### src/rtl/wshb_arbiter_n.sv
// N-master to 1-slave Wishbone arbiter with fixed-priority or round-robin selection,
// a registered one-hot grant and optional ack-quantum preemption via rty.
module wshb_arbiter_n #(
    parameter int unsigned N       = 2,
    parameter int unsigned AW      = 32,
    parameter int unsigned DW      = 32,
    parameter int unsigned RR      = 1,
    parameter int unsigned QUANTUM = 0
) (
    input  logic                    clk,
    input  logic                    rst_n,
    input  logic [N-1:0]            m_cyc,
    input  logic [N-1:0]            m_stb,
    input  logic [N-1:0]            m_we,
    input  logic [N*AW-1:0]         m_adr,
    input  logic [N*DW-1:0]         m_dat_ms,
    input  logic [N*(DW/8)-1:0]     m_sel,
    input  logic [N*3-1:0]          m_cti,
    input  logic [N*2-1:0]          m_bte,
    output logic [N-1:0]            m_ack,
    output logic [N-1:0]            m_err,
    output logic [N-1:0]            m_rty,
    output logic [N*DW-1:0]         m_dat_sm,
    output logic                    s_cyc,
    output logic                    s_stb,
    output logic                    s_we,
    output logic [AW-1:0]           s_adr,
    output logic [DW-1:0]           s_dat_ms,
    output logic [DW/8-1:0]         s_sel,
    output logic [2:0]              s_cti,
    output logic [1:0]              s_bte,
    input  logic                    s_ack,
    input  logic                    s_err,
    input  logic                    s_rty,
    input  logic [DW-1:0]           s_dat_sm,
    output logic [N-1:0]            gnt,
    output logic [$clog2(N)-1:0]    gnt_idx
);

    localparam int unsigned IW = $clog2(N);
    localparam int unsigned SW = DW / 8;
    localparam int unsigned CW = (QUANTUM > 0) ? $clog2(QUANTUM + 1) : 1;

    typedef enum logic [1:0] {StIdle, StBusy, StPreempt} state_e;

    state_e          state_q, state_d;
    logic [N-1:0]    gnt_q, gnt_d;
    logic [IW-1:0]   gnt_idx_q, gnt_idx_d;
    logic [IW-1:0]   ptr_q, ptr_d;
    logic [CW-1:0]   cnt_q, cnt_d;

    logic [IW-1:0]   win;
    logic            found;
    int unsigned     cand;
    logic [31:0]     gi;
    logic            cyc_g;
    logic            others;

    assign gi     = 32'(gnt_idx_q);
    assign cyc_g  = m_cyc[gi];
    assign others = |(m_cyc & ~gnt_q);

    // Round-robin searches ptr+1, ptr+2, ... so the last winner is considered last.
    always_comb begin
        win   = '0;
        found = 1'b0;
        cand  = 0;
        for (int unsigned k = 0; k < N; k++) begin
            if (RR != 0) begin
                cand = (32'(ptr_q) + 1 + k) % N;
            end else begin
                cand = k;
            end
            if (!found && m_cyc[cand]) begin
                found = 1'b1;
                win   = IW'(cand);
            end
        end
    end

    always_comb begin
        state_d   = state_q;
        gnt_d     = gnt_q;
        gnt_idx_d = gnt_idx_q;
        ptr_d     = ptr_q;
        cnt_d     = cnt_q;
        unique case (state_q)
            StIdle: begin
                if (|m_cyc) begin
                    state_d   = StBusy;
                    gnt_d     = N'(1) << win;
                    gnt_idx_d = win;
                    ptr_d     = win;
                    cnt_d     = '0;
                end
            end
            StBusy: begin
                if (QUANTUM != 0 && s_ack && cnt_q != CW'(QUANTUM)) begin
                    cnt_d = cnt_q + CW'(1);
                end
                if (!cyc_g) begin
                    state_d = StIdle;
                    gnt_d   = '0;
                end else if (QUANTUM != 0 && s_ack && cnt_d == CW'(QUANTUM) && others) begin
                    state_d = StPreempt;
                end
            end
            StPreempt: begin
                if (!cyc_g) begin
                    state_d = StIdle;
                    gnt_d   = '0;
                end
            end
            default: begin
                state_d = StIdle;
                gnt_d   = '0;
            end
        endcase
    end

    always_ff @(posedge clk) begin
        if (!rst_n) begin
            state_q   <= StIdle;
            gnt_q     <= '0;
            gnt_idx_q <= '0;
            ptr_q     <= IW'(N - 1);
            cnt_q     <= '0;
        end else begin
            state_q   <= state_d;
            gnt_q     <= gnt_d;
            gnt_idx_q <= gnt_idx_d;
            ptr_q     <= ptr_d;
            cnt_q     <= cnt_d;
        end
    end

    always_comb begin
        s_cyc    = 1'b0;
        s_stb    = 1'b0;
        s_we     = 1'b0;
        s_adr    = '0;
        s_dat_ms = '0;
        s_sel    = '0;
        s_cti    = '0;
        s_bte    = '0;
        m_ack    = '0;
        m_err    = '0;
        m_rty    = '0;
        m_dat_sm = '0;
        if (state_q == StBusy) begin
            s_cyc    = m_cyc[gi];
            s_stb    = m_stb[gi];
            s_we     = m_we[gi];
            s_adr    = m_adr[gi*AW +: AW];
            s_dat_ms = m_dat_ms[gi*DW +: DW];
            s_sel    = m_sel[gi*SW +: SW];
            s_cti    = m_cti[gi*3 +: 3];
            s_bte    = m_bte[gi*2 +: 2];
            m_ack[gi] = s_ack;
            m_err[gi] = s_err;
            m_rty[gi] = s_rty;
            m_dat_sm[gi*DW +: DW] = s_dat_sm;
        end else if (state_q == StPreempt) begin
            // Slave is detached; every new strobe from the preempted master is told to retry.
            m_rty[gi] = m_stb[gi];
        end
    end

    assign gnt     = gnt_q;
    assign gnt_idx = gnt_idx_q;

endmodule
### config.mk
export PLATFORM = asap7
export DESIGN_NAME = wshb_arbiter_n
export DESIGN_NICKNAME = d
export VERILOG_FILES = /design/src/rtl/wshb_arbiter_n.sv
export SDC_FILE = /design/constraint.sdc
export NUM_CORES = 1
export LEC_CHECK = 0
export ABC_AREA = 0
export BUFFER_PORTS_ARGS = -buffer_cell BUFx2_ASAP7_75t_R
export CAP_MARGIN = 20
export CORE_MARGIN = 2.5
export CORE_UTILIZATION = 31
export CORNER = BC
export CTS_CLUSTER_DIAMETER = 25
export DETAILED_ROUTE_END_ITERATION = 10
export GPL_TIMING_DRIVEN = 0
export PLACE_DENSITY = 0.79
export SYNTH_ARGS = -nofsm -noshare
export SYNTH_HDL_FRONTEND = slang
export SYNTH_SLANG_ARGS = --single-unit
### constraint.sdc
# times in ps, capacitances in fF
create_clock -name clk -period 140 [get_ports clk]
set_input_delay 28 -clock clk [delete_from_list [all_inputs] [get_ports clk]]
set_output_delay 28 -clock clk [all_outputs]
set_load 10 [all_outputs]
==> flow_summary.json, run 1 <==
{
  "antenna_cells": 0,
  "ff_latch_area_sq_um": 1.46,
  "timing_worst_setup_path_type": "register to output pin",
  "critPathBufInv": 4,
  "dieWidth_microns": 15.3,
  "dieHeight_microns": 15.3,
  "overflow": 0,
  "rows": 37,
  "drt_drc_violations_left": 0,
  "dr_total_vias": 5389,
  "ys_seq_elements": 5,
  "wire_length_of_the_first_global_routing_pass_mm": 3.50,
  "antenna_left": 0,
  "power_per_cell_area_mw_per_mm2": 16400,
  "maxSlewViolCount": 0,
  "core_area_sq_um": 102,
  "initial_core_util": 0.322,
  "wire_per_inst_microns": 3.55,
  "pin_count": 338,
  "critPathCaptureType": "output pin",
  "worst_r2r_path_depth": 6,
  "holdCritPathClass": "input pin to register",
  "layout-drive-gt1-share": 0.863,
  "final_min_period_over_clock_period": 1.51,
  "timing.critical_path.slowest_stage_cell": "DFFHQNx1_ASAP7_75t_R",
  "final.min_clock_period_ps": 211,
  "final_design_area_no_fill_sq_um": 90.9,
  "globalplace.congestion": 0.580,
  "fillers": 332,
  "clk-insertion-delay-late_ps": 27,
  "post-synth-top-area-fraction": 0.496,
  "cts_buffer_depth": 2,
  "netlist_top_cells_area": "AND2x2_ASAP7_75t_R (50%), AO21x1_ASAP7_75t_R (21%), AND3x1_ASAP7_75t_R (9.3%)",
  "area.growth.synth_to_final_pct": 177,
  "rsz0062_at_grt": "true",
  "post_syn_instances": 366,
  "post_synth_instance_area_sq_um": 32.8,
  "area_taken_by_multi_input_logic_gates_sq_um": 39.3,
  "seq_area_frac_synth": 0.0445,
  "vias_per_std_cell": 6.77,
  "synth_most_common_cell": "AND2x2_ASAP7_75t_R",
  "violations": "negative setup slack",
  "final_net_count": 912,
  "worstHoldPathCells": 2,
  "maximum_number_of_pins_on_one_net_before_global_route_repair": 11,
  "timing.critical_path.depth": 7,
  "syn_area_per_cell_sq_um": 0.0896,
  "relSlewSlack": 0.886,
  "worstPathArrival_ps": 183,
  "tightestPinTransition_ps": 36.6,
  "clock-sinks": 5,
  "yosysUniqueCellTypes": 18,
  "clk_transition_reported_paths_ps": 10,
  "max_cap_violations": 0,
  "outcome": "finished, violations left",
  "cts_made_buffers": 3,
  "critical_path.top_delay_family": "buffers and inverters",
  "crit_chain": "BUFx6f, BUFx12f, BUFx12f, AND2x2, AO21x1, AND2x4, BUFx12f",
  "crit_fanout": 5,
  "firstDrtPassIters": 4,
  "cp_common_cell": "BUFx12f_ASAP7_75t_R",
  "final_hold_viol_count": 0,
  "tritoncts_clock_tree": "built",
  "worst_slack_setup_final_ps": -71.0,
  "worstSetupStartpointType": "register",
  "setup_clock_skew_after_layout_ps": 1.02,
  "cts-root-buf": "BUFx2_ASAP7_75t_R",
  "buffer_ports.inserted": 337,
  "dpl.hpwl_mm": 1.97,
  "synth_area_leader_cell": "AND2x2_ASAP7_75t_R",
  "synth_ff_type": "DFFHQNx1_ASAP7_75t_R",
  "setup-violations-final": 150,
  "synth_nets": 555,
  "max_stage_delay_ps": 40,
  "final.setup.tns_ps": -9377,
  "grt_pass1_vias": 5306,
  "drtIter0Drc": 91,
  "worst_ir_drop_on_vdd_uv": 6530,
  "synth.cells.most_frequent": "AND2x2_ASAP7_75t_R (186), AO21x1_ASAP7_75t_R (78), AND3x1_ASAP7_75t_R (35)",
  "detail_route.wirelength_mm": 2.82,
  "die_area_sq_um": 234,
  "postPlaceCellArea_sq_um": 71.8,
  "timing.fmax_mhz": 4740,
  "groute.usage.overall": 0.125,
  "worstPathRequired_ps": 112,
  "static-leakage-power_nw": 88.5,
  "synth_warnings": 1,
  "synth-async-reset-ratio": 0,
  "ctsHtreeMaxLevel": 1
}
==> area by class of cell <==
class,instances,area share
inverters,7,0.00433
flip-flops and latches,5,0.0160
multi-input cells,318,0.432
clock buffers,4,0.00321
plain buffers,36,0.0691
repair buffers,352,0.451
well taps,74,0.0237
==> worst paths after layout <==
check | slack (ps) | startpoint | to
worst max-delay path | -71 | gnt_idx$_SDFFE_PN0P_ | s_adr[18]
worst min-delay path | 15 | rst_n | gnt[0]$_SDFFE_PN0P_
worst max register to register | -19 | gnt_idx$_SDFFE_PN0P_ | gnt[0]$_SDFFE_PN0P_
worst min register to register | 55 | ptr_q$_SDFFE_PN1P_ | ptr_q$_SDFFE_PN1P_
==> stage by stage <==
step           hold slack (ps)  power [mW]  setup WS (ps)   util  cells
2_1_floorplan             28.2       0.881          -19.2      -    366
3_3_place_gp              43.3        1.15          -47.4  0.704    777
3_5_place_dp              43.6        1.15          -47.2  0.704    777
4_1_cts                   14.1        1.42          -65.1  0.862    790
5_1_grt                   13.6        1.52          -76.1  0.892    796
6_report                  15.4        1.49          -71.0  0.892    796
==> metal layers <==
metal	track usage	up-vias	routed length, microns
M4	0.105	223	523
M7	0	-	0
M3	0.220	588	1150
M5	0.112	0	427
M2	0.192	2687	726
M1	-	1891	-
M6	0	0	0
==> cells in the final DEF, fill, tap and decap left out <==
cell type,synthesis,final
BUFx2_ASAP7_75t_R,21,196
OR2x2_ASAP7_75t_R,1,1
BUFx12f_ASAP7_75t_R,0,72
AO21x1_ASAP7_75t_R,78,78
OR3x1_ASAP7_75t_R,1,1
INVx1_ASAP7_75t_R,5,5
NOR2x1_ASAP7_75t_R,3,1
AO32x1_ASAP7_75t_R,1,1
AOI21x1_ASAP7_75t_R,1,1
OA211x2_ASAP7_75t_R,2,2
OA21x2_ASAP7_75t_R,2,2
BUFx4f_ASAP7_75t_R,0,21
BUFx3_ASAP7_75t_R,14,51
AND2x4_ASAP7_75t_R,0,120
NOR3x1_ASAP7_75t_R,1,1
DFFHQNx1_ASAP7_75t_R,5,5
AND3x4_ASAP7_75t_R,0,35
BUFx6f_ASAP7_75t_R,2,51
NAND2x1_ASAP7_75t_R,6,6
AND2x2_ASAP7_75t_R,186,66
NOR2x2_ASAP7_75t_R,0,3
INVx4_ASAP7_75t_R,0,2
BUFx4_ASAP7_75t_R,0,1
==> repair_timing <==
item,CTS,global route
setup buffers,3,2
hold buffers,0,0
gates cloned,6,5
endpoints found under the setup margin,149,151
resized for setup,397,66
pin swaps,1,18
==> where the power goes <==
group          switching [mW]  total (mW)  internal (mW)
clock                  0.0261      0.0636         0.0375
sequential            0.00384      0.0633         0.0595
combinational           0.669        1.36          0.693
==> registers in the layout, indices dropped and copies added, names as in the netlist <==
signal	count
gnt_idx	1
ptr_q	1
gnt	2
state_q	1
==> kinds of logic (layout without fill, tap and decap cells) <==
| kind of cell | after synthesis | count (layout) | share of synthesized area |
|---|---|---|---|
| AOI/OAI and AO/OA | 84 | 84 | 0.229 |
| and+or+nand+nor | 233 | 234 | 0.624 |
| DFF | 5 | 5 | 0.0445 |
| buffers and inverters | 44 | 399 | 0.103 |
==> worst register-to-register path, stage by stage (launching register included) <==
cell	delay, ps
DFFHQNx1_ASAP7_75t_R	40
BUFx2_ASAP7_75t_R	21
BUFx4_ASAP7_75t_R	23
NAND2x1_ASAP7_75t_R	11
OA21x2_ASAP7_75t_R	25
NOR3x1_ASAP7_75t_R	17
OA21x2_ASAP7_75t_R	19
Power figures use the tool's default switching activity.
==> run 2: changes to the inputs <==
Settings changed: CORE_UTILIZATION 31 to 37, PLACE_DENSITY 0.79 to 0.88.
Clock period 140 ps to 248 ps, I/O delays scaled along.
==> run 2 against run 1 <==
  * The run now ends clean
  * Wire length down 25%
  * Largest power group unchanged
  * Worst hold slack better by 21 ps
  * Critical path depth unchanged
  * Core utilization down 19 points
  * Clock skew up 0.30 ps
  * Final area down 34%
  * Die area down 11%
==> flow_summary.json, run 2 (synthesized netlist as in run 1, its figures left out) <==
{
  "timing.fmax_mhz": 4140,
  "rows": 34,
  "drt_drc_violations_left": 0,
  "largest_register_ffs": 2,
  "wire_length_of_the_first_global_routing_pass_mm": 2.94,
  "dr_total_vias": 4690,
  "critPathBufInv": 5,
  "holdBufCountCts": 0,
  "maximum_number_of_pins_on_one_net_before_global_route_repair": 11,
  "static-leakage-power_nw": 45.1,
  "initial_core_util": 0.382,
  "groute.layer.m2.usage": 0.168,
  "max_cap_violations": 0,
  "final_hold_viol_count": 0,
  "setup_clock_skew_after_layout_ps": 1.32,
  "setup-violations-final": 0,
  "crit_chain": "BUFx6f, INVx2, BUFx3, BUFx3, AO21x1, AND2x2, BUFx2",
  "pin_count": 338,
  "final.min_clock_period_ps": 241,
  "power_per_cell_area_mw_per_mm2": 9990,
  "cts_made_buffers": 3,
  "worstPathRequired_ps": 198,
  "hold_ws_ps": 36.6,
  "grt-busiest-layer": "M3",
  "layout.cells.most_common": "BUFx2_ASAP7_75t_R",
  "final_net_count": 897,
  "overflow": 0,
  "rsz0062_at_grt": "false",
  "core_area_sq_um": 85.8,
  "holdCritPathClass": "input pin to register",
  "layout-drive-gt1-share": 0.809,
  "antenna_left": 0,
  "antenna_cells": 0,
  "groute.usage.overall": 0.115,
  "tightestPinTransition_ps": 39.2,
  "dpl.hpwl_mm": 1.95,
  "grt_pass1_vias": 4679,
  "m4_usage": 0.120,
  "crit_fanout": 10,
  "worstPathArrival_ps": 192,
  "firstDrtPassIters": 4,
  "cts-root-buf": "BUFx2_ASAP7_75t_R",
  "worstSetupStartpointType": "register",
  "cts_buffer_depth": 2,
  "drtIter0Drc": 104,
  "globalplace.congestion": 0.595,
  "dieWidth_microns": 14.4,
  "cp_common_cell": "BUFx3_ASAP7_75t_R",
  "clk-insertion-delay-late_ps": 26,
  "critical_path.top_delay_family": "buffers and inverters",
  "tritoncts_clock_tree": "built",
  "vias_per_std_cell": 6.05,
  "clock-sinks": 5,
  "detail_route.wirelength_mm": 2.11,
  "buffer_ports.inserted": 337,
  "ctsHtreeMaxLevel": 1,
  "timing_worst_setup_path_type": "register to output pin",
  "grt.m3_usage": 0.200,
  "clk_transition_reported_paths_ps": 10,
  "worst_ir_drop_on_vdd_uv": 2430,
  "max_stage_delay_ps": 38,
  "final.setup.tns_ps": 0,
  "outcome": "complete, no violations",
  "wire_per_inst_microns": 2.72,
  "timing.critical_path.slowest_stage_cell": "DFFHQNx1_ASAP7_75t_R",
  "fin_total_pwr_mw": 0.600,
  "layout_common_cells": "BUFx2_ASAP7_75t_R (334), AND2x2_ASAP7_75t_R (186), AO21x1_ASAP7_75t_R (78)",
  "area.growth.synth_to_final_pct": 83.3,
  "maxSlewViolCount": 0,
  "die_area_sq_um": 208,
  "final_min_period_over_clock_period": 0.973,
  "dieHeight_microns": 14.4,
  "relSlewSlack": 0.877,
  "critPathCaptureType": "output pin"
}
## run 2: changes by cell type in the layout (fill, tap and decap cells not counted), sizes merged
cell and delta:
BUF -14, NOR2 -1
## run 2: worst paths after layout
| path | slack, ps | endpoint | from | cells past startpoint |
|---|---|---|---|---|
| max | 7 | s_adr[0] | gnt_idx$_SDFFE_PN0P_ | 7 |
| min | 37 | gnt[0]$_SDFFE_PN0P_ | rst_n | 2 |
| max reg2reg | 106 | state_q[0]$_SDFFE_PN0P_ | gnt_idx$_SDFFE_PN0P_ | 6 |
| min reg2reg | 52 | gnt[0]$_SDFFE_PN0P_ | gnt[0]$_SDFFE_PN0P_ | 2 |
## run 2: cell type report
type | instances | area [sq um]
Buffer | 37 | 3.08
Timing Repair Buffer | 337 | 24.9
Fill cell | 504 | 25.7
Clock buffer | 4 | 0.292
Inverter | 7 | 0.335
Tap cell | 68 | 1.98
Multi-Input combinational cell | 317 | 28.0
Sequential cell | 5 | 1.46
## run 2: worst reg2reg max path: cells and delay by family, from the launching register on
kind	cells	stage delay [ps]
flip-flops	1	37
AND/OR/NAND/NOR	2	19
buffers and inverters	2	35
AO/OA/AOI/OAI	2	49
## run 2: power by group
part           switching, mW  total (mW)  internal [mW]
registers            0.00176      0.0354         0.0336
clock network         0.0129      0.0340         0.0211
logic                  0.306       0.531          0.224
## run 2: stage by stage
step / utilization / std cells / worst slack [ps] / instance area, sq um
final: 0.701 / 775 / 6.69 / 60.1
after global routing: 0.701 / 775 / 0.00822 / 60.1
after CTS: 0.695 / 775 / 2.65 / 59.6
after detailed placement: 0.692 / 771 / 32.7 / 59.3
after global placement: 0.692 / 771 / 33.3 / 59.3
after floorplan: - / 366 / 50.2 / 32.8
## run 2: metal layers
metal | wire, microns | share of wire | vias to the layer above
M7 | 0 | 0 | -
M6 | 0 | 0 | 0
M5 | 312 | 0.15 | 0
M4 | 460 | 0.22 | 223
M3 | 816 | 0.39 | 525
M2 | 520 | 0.25 | 2082
M1 | - | - | 1860
## run 2: repair_timing
action	in CTS	in global routing
endpoints found under the setup margin	0	60
setup buffers	0	0
resized for setup	0	29
==> run 3: changes to the inputs <==
Settings changed: ABC_AREA 0 to 1, CORE_UTILIZATION 37 to 34, PLACE_DENSITY 0.88 to 0.89, REMOVE_ABC_BUFFERS set to 1.
==> run 3 against run 2 <==
  * Critical path type unchanged
  * Setup slack worse by 6.0 ps
  * Largest cell class unchanged
  * Power is 1.3% higher
  * Sequential share of layout area is 0.28 points higher
==> flow_summary.json, run 3 <==
{
  "worstPathRequired_ps": 198,
  "synth-async-reset-ratio": 0,
  "layout.cells.non_filler": 600,
  "layout-drive-gt1-share": 0.894,
  "dieHeight_microns": 13.9,
  "drtIter0Drc": 96,
  "final_net_count": 726,
  "area.growth.synth_to_final_pct": 104,
  "timing.critical_path.slowest_stage_cell": "DFFHQNx3_ASAP7_75t_R",
  "clock-sinks": 5,
  "tritoncts_clock_tree": "built",
  "final.setup.tns_ps": 0,
  "final.min_clock_period_ps": 247,
  "relSlewSlack": 0.676,
  "combinationalPowerShare": 0.883,
  "post_syn_instances": 206,
  "setup-violations-final": 0,
  "synth_most_common_cell": "AO22x2_ASAP7_75t_R",
  "cts_made_buffers": 3,
  "antenna_left": 0,
  "cts-root-buf": "BUFx2_ASAP7_75t_R",
  "holdCritPathClass": "input pin to register",
  "wl_m3_microns": 880,
  "vias_per_std_cell": 6.98,
  "buffer_ports.inserted": 337,
  "clk_transition_reported_paths_ps": 9,
  "clk-insertion-delay-late_ps": 27,
  "rows": 32,
  "reg2reg_to": "gnt[1]$_SDFFE_PN0P_",
  "dpl.hpwl_mm": 1.82,
  "synth_warnings": 1,
  "cellInternalPower_mw": 0.267,
  "outcome": "complete, no violations",
  "timing.fmax_mhz": 4040,
  "rr_startpoint": "state_q[0]$_SDFFE_PN0P_",
  "hold_ws_ps": 35.1,
  "routedLengthm2_microns": 536,
  "core_area_sq_um": 76.5,
  "groute.usage.overall": 0.117,
  "maximum_number_of_pins_on_one_net_before_global_route_repair": 40,
  "rsz0062_at_grt": "true",
  "netlist_top_cells_area": "AO22x2_ASAP7_75t_R (40%), AND2x4_ASAP7_75t_R (16%), AND3x1_ASAP7_75t_R (11%)",
  "utilization": 0.725,
  "layout_common_cells": "BUFx2_ASAP7_75t_R (267), AO22x2_ASAP7_75t_R (75), BUFx4f_ASAP7_75t_R (39)",
  "power_per_cell_area_mw_per_mm2": 11000,
  "largest_register_ffs": 2,
  "ys_seq_elements": 5,
  "initial_core_util": 0.355,
  "globalplace.congestion": 0.580,
  "worstHoldPathCells": 2,
  "setup_clock_skew_after_layout_ps": 1.01,
  "worst_ir_drop_on_vdd_uv": 2500,
  "power.net_switching_mw": 0.341,
  "seq_area_frac_synth": 0.0537,
  "holdBufCountCts": 0,
  "overflow": 0,
  "pwr-share-seq": 0.061,
  "post_synth_instance_area_sq_um": 27.2,
  "pin_count": 338,
  "static-leakage-power_nw": 39.8,
  "ctsHtreeMaxLevel": 1,
  "min_from": "rst_n",
  "worst_r2r_path_depth": 4,
  "swShare": 0.562,
  "tightestPinTransition_ps": 104,
  "dr_total_vias": 4186,
  "synth_ff_type": "DFFHQNx1_ASAP7_75t_R",
  "worstSetupStartpointType": "register",
  "whs_endpoint": "gnt_idx$_SDFFE_PN0P_",
  "fin_total_pwr_mw": 0.608,
  "yosysUniqueCellTypes": 22,
  "postPlaceCellArea_sq_um": 50.4,
  "wire_length_of_the_first_global_routing_pass_mm": 2.68,
  "dieWidth_microns": 13.9,
  "routed.top_layer": "M7",
  "grt_pass1_vias": 3642,
  "regToRegSetupSlack_ps": 97,
  "max_cap_violations": 0,
  "post-synth-top-area-fraction": 0.403,
  "wire_per_inst_microns": 3.67,
  "synth.cells.most_frequent": "AO22x2_ASAP7_75t_R (75), AND3x1_ASAP7_75t_R (35), AND2x4_ASAP7_75t_R (30)",
  "firstDrtPassIters": 4,
  "placed_cells_incl_taps": 583,
  "critPathCaptureType": "output pin",
  "worst_slack_setup_final_ps": 0.680,
  "antenna_cells": 0,
  "crit_fanout": 40,
  "detail_route.wirelength_mm": 2.20,
  "syn_area_per_cell_sq_um": 0.132,
  "maxSlewViolCount": 0,
  "dp_worst_setup_slack_ps": -144,
  "timing_worst_setup_path_type": "register to output pin",
  "layout.cells.most_common": "BUFx2_ASAP7_75t_R",
  "final_hold_viol_count": 0,
  "crit_chain": "NOR2x2, BUFx16f, BUFx16f, AO22x2, BUFx3",
  "cts_buffer_depth": 2,
  "clkPwrFrac": 0.057,
  "max_stage_delay_ps": 52,
  "drt_drc_violations_left": 0,
  "die_area_sq_um": 194,
  "synth_area_leader_cell": "AO22x2_ASAP7_75t_R",
  "final_design_area_no_fill_sq_um": 55.5,
  "final_min_period_over_clock_period": 0.997,
  "m4_length_microns": 518,
  "cp_common_cell": "BUFx16f_ASAP7_75t_R",
  "worstPathArrival_ps": 198
}
==> run 3: changes by cell type after synthesis, moves of 10 or more <==
| cell | before | now |
|---|---|---|
| AND2x2_ASAP7_75t_R | 186 | 9 |
| AND2x4_ASAP7_75t_R | 0 | 30 |
| AO21x1_ASAP7_75t_R | 78 | 2 |
| AO22x2_ASAP7_75t_R | 0 | 75 |
| BUFx12f_ASAP7_75t_R | 0 | 11 |
| BUFx2_ASAP7_75t_R | 21 | 9 |
| BUFx3_ASAP7_75t_R | 14 | 4 |
==> run 3: power by group through the flow <==
stage          clock (mW)  combinational [mW]  sequential [mW]
2_1_floorplan           0               0.321           0.0407
3_3_place_gp            0               0.483           0.0415
3_5_place_dp            0               0.481           0.0417
4_1_cts            0.0345               0.501           0.0369
5_1_grt            0.0360               0.548           0.0370
6_report           0.0345               0.537           0.0369
==> run 3: kinds of logic after synthesis <==
| family | count (synthesis) | share of synthesized area |
|---|---|---|
| AOI/OAI and AO/OA | 83 | 0.436 |
| and+or+nand+nor | 81 | 0.330 |
| DFF | 5 | 0.0537 |
| buffers and inverters | 37 | 0.180 |
==> run 3: worst max path at each step <==
stage                                    start            to  slack, ps
after floorplan           gnt_idx$_SDFFE_PN0P_      s_adr[0]       -136
after global placement    gnt_idx$_SDFFE_PN0P_      m_ack[1]       -184
after detailed placement  gnt_idx$_SDFFE_PN0P_     s_adr[27]       -144
after CTS                 gnt_idx$_SDFFE_PN0P_   s_dat_ms[8]        0.1
after global routing      gnt_idx$_SDFFE_PN0P_      s_adr[1]         -4
final                     gnt_idx$_SDFFE_PN0P_  s_dat_ms[19]        0.7
==> run 3: worst max-delay path: cells and delay by family, from the launching register on <==
| kind | cells | cell delay, ps |
|---|---|---|
| buf+inv | 3 | 66 |
| flops | 1 | 52 |
| simple gates | 1 | 13 |
| compound gates | 1 | 20 |
==> run 3: final cells by class <==
class / count / area, sq um
multi-input combinational: 165 / 21.0
clock buffer: 4 / 0.292
tap: 64 / 1.87
timing repair buffer: 353 / 30.4
fill: 372 / 21.0
inverter: 9 / 0.437
sequential: 5 / 1.50
==> run 3: routing by layer <==
| metal | global-route usage | up-vias |
|---|---|---|
| M1 | - | 1436 |
| M2 | 0.158 | 2008 |
| M3 | 0.209 | 548 |
| M4 | 0.151 | 190 |
| M5 | 0.0709 | 2 |
| M6 | 0 | 2 |
| M7 | 0 | - |
==> run 3: what timing repair did <==
action,CTS,global route
resized for setup,34,116
hold endpoints to repair,0,0
setup buffers,10,0
gates cloned,1,2
pin swaps,1,0
setup endpoints to repair,147,74
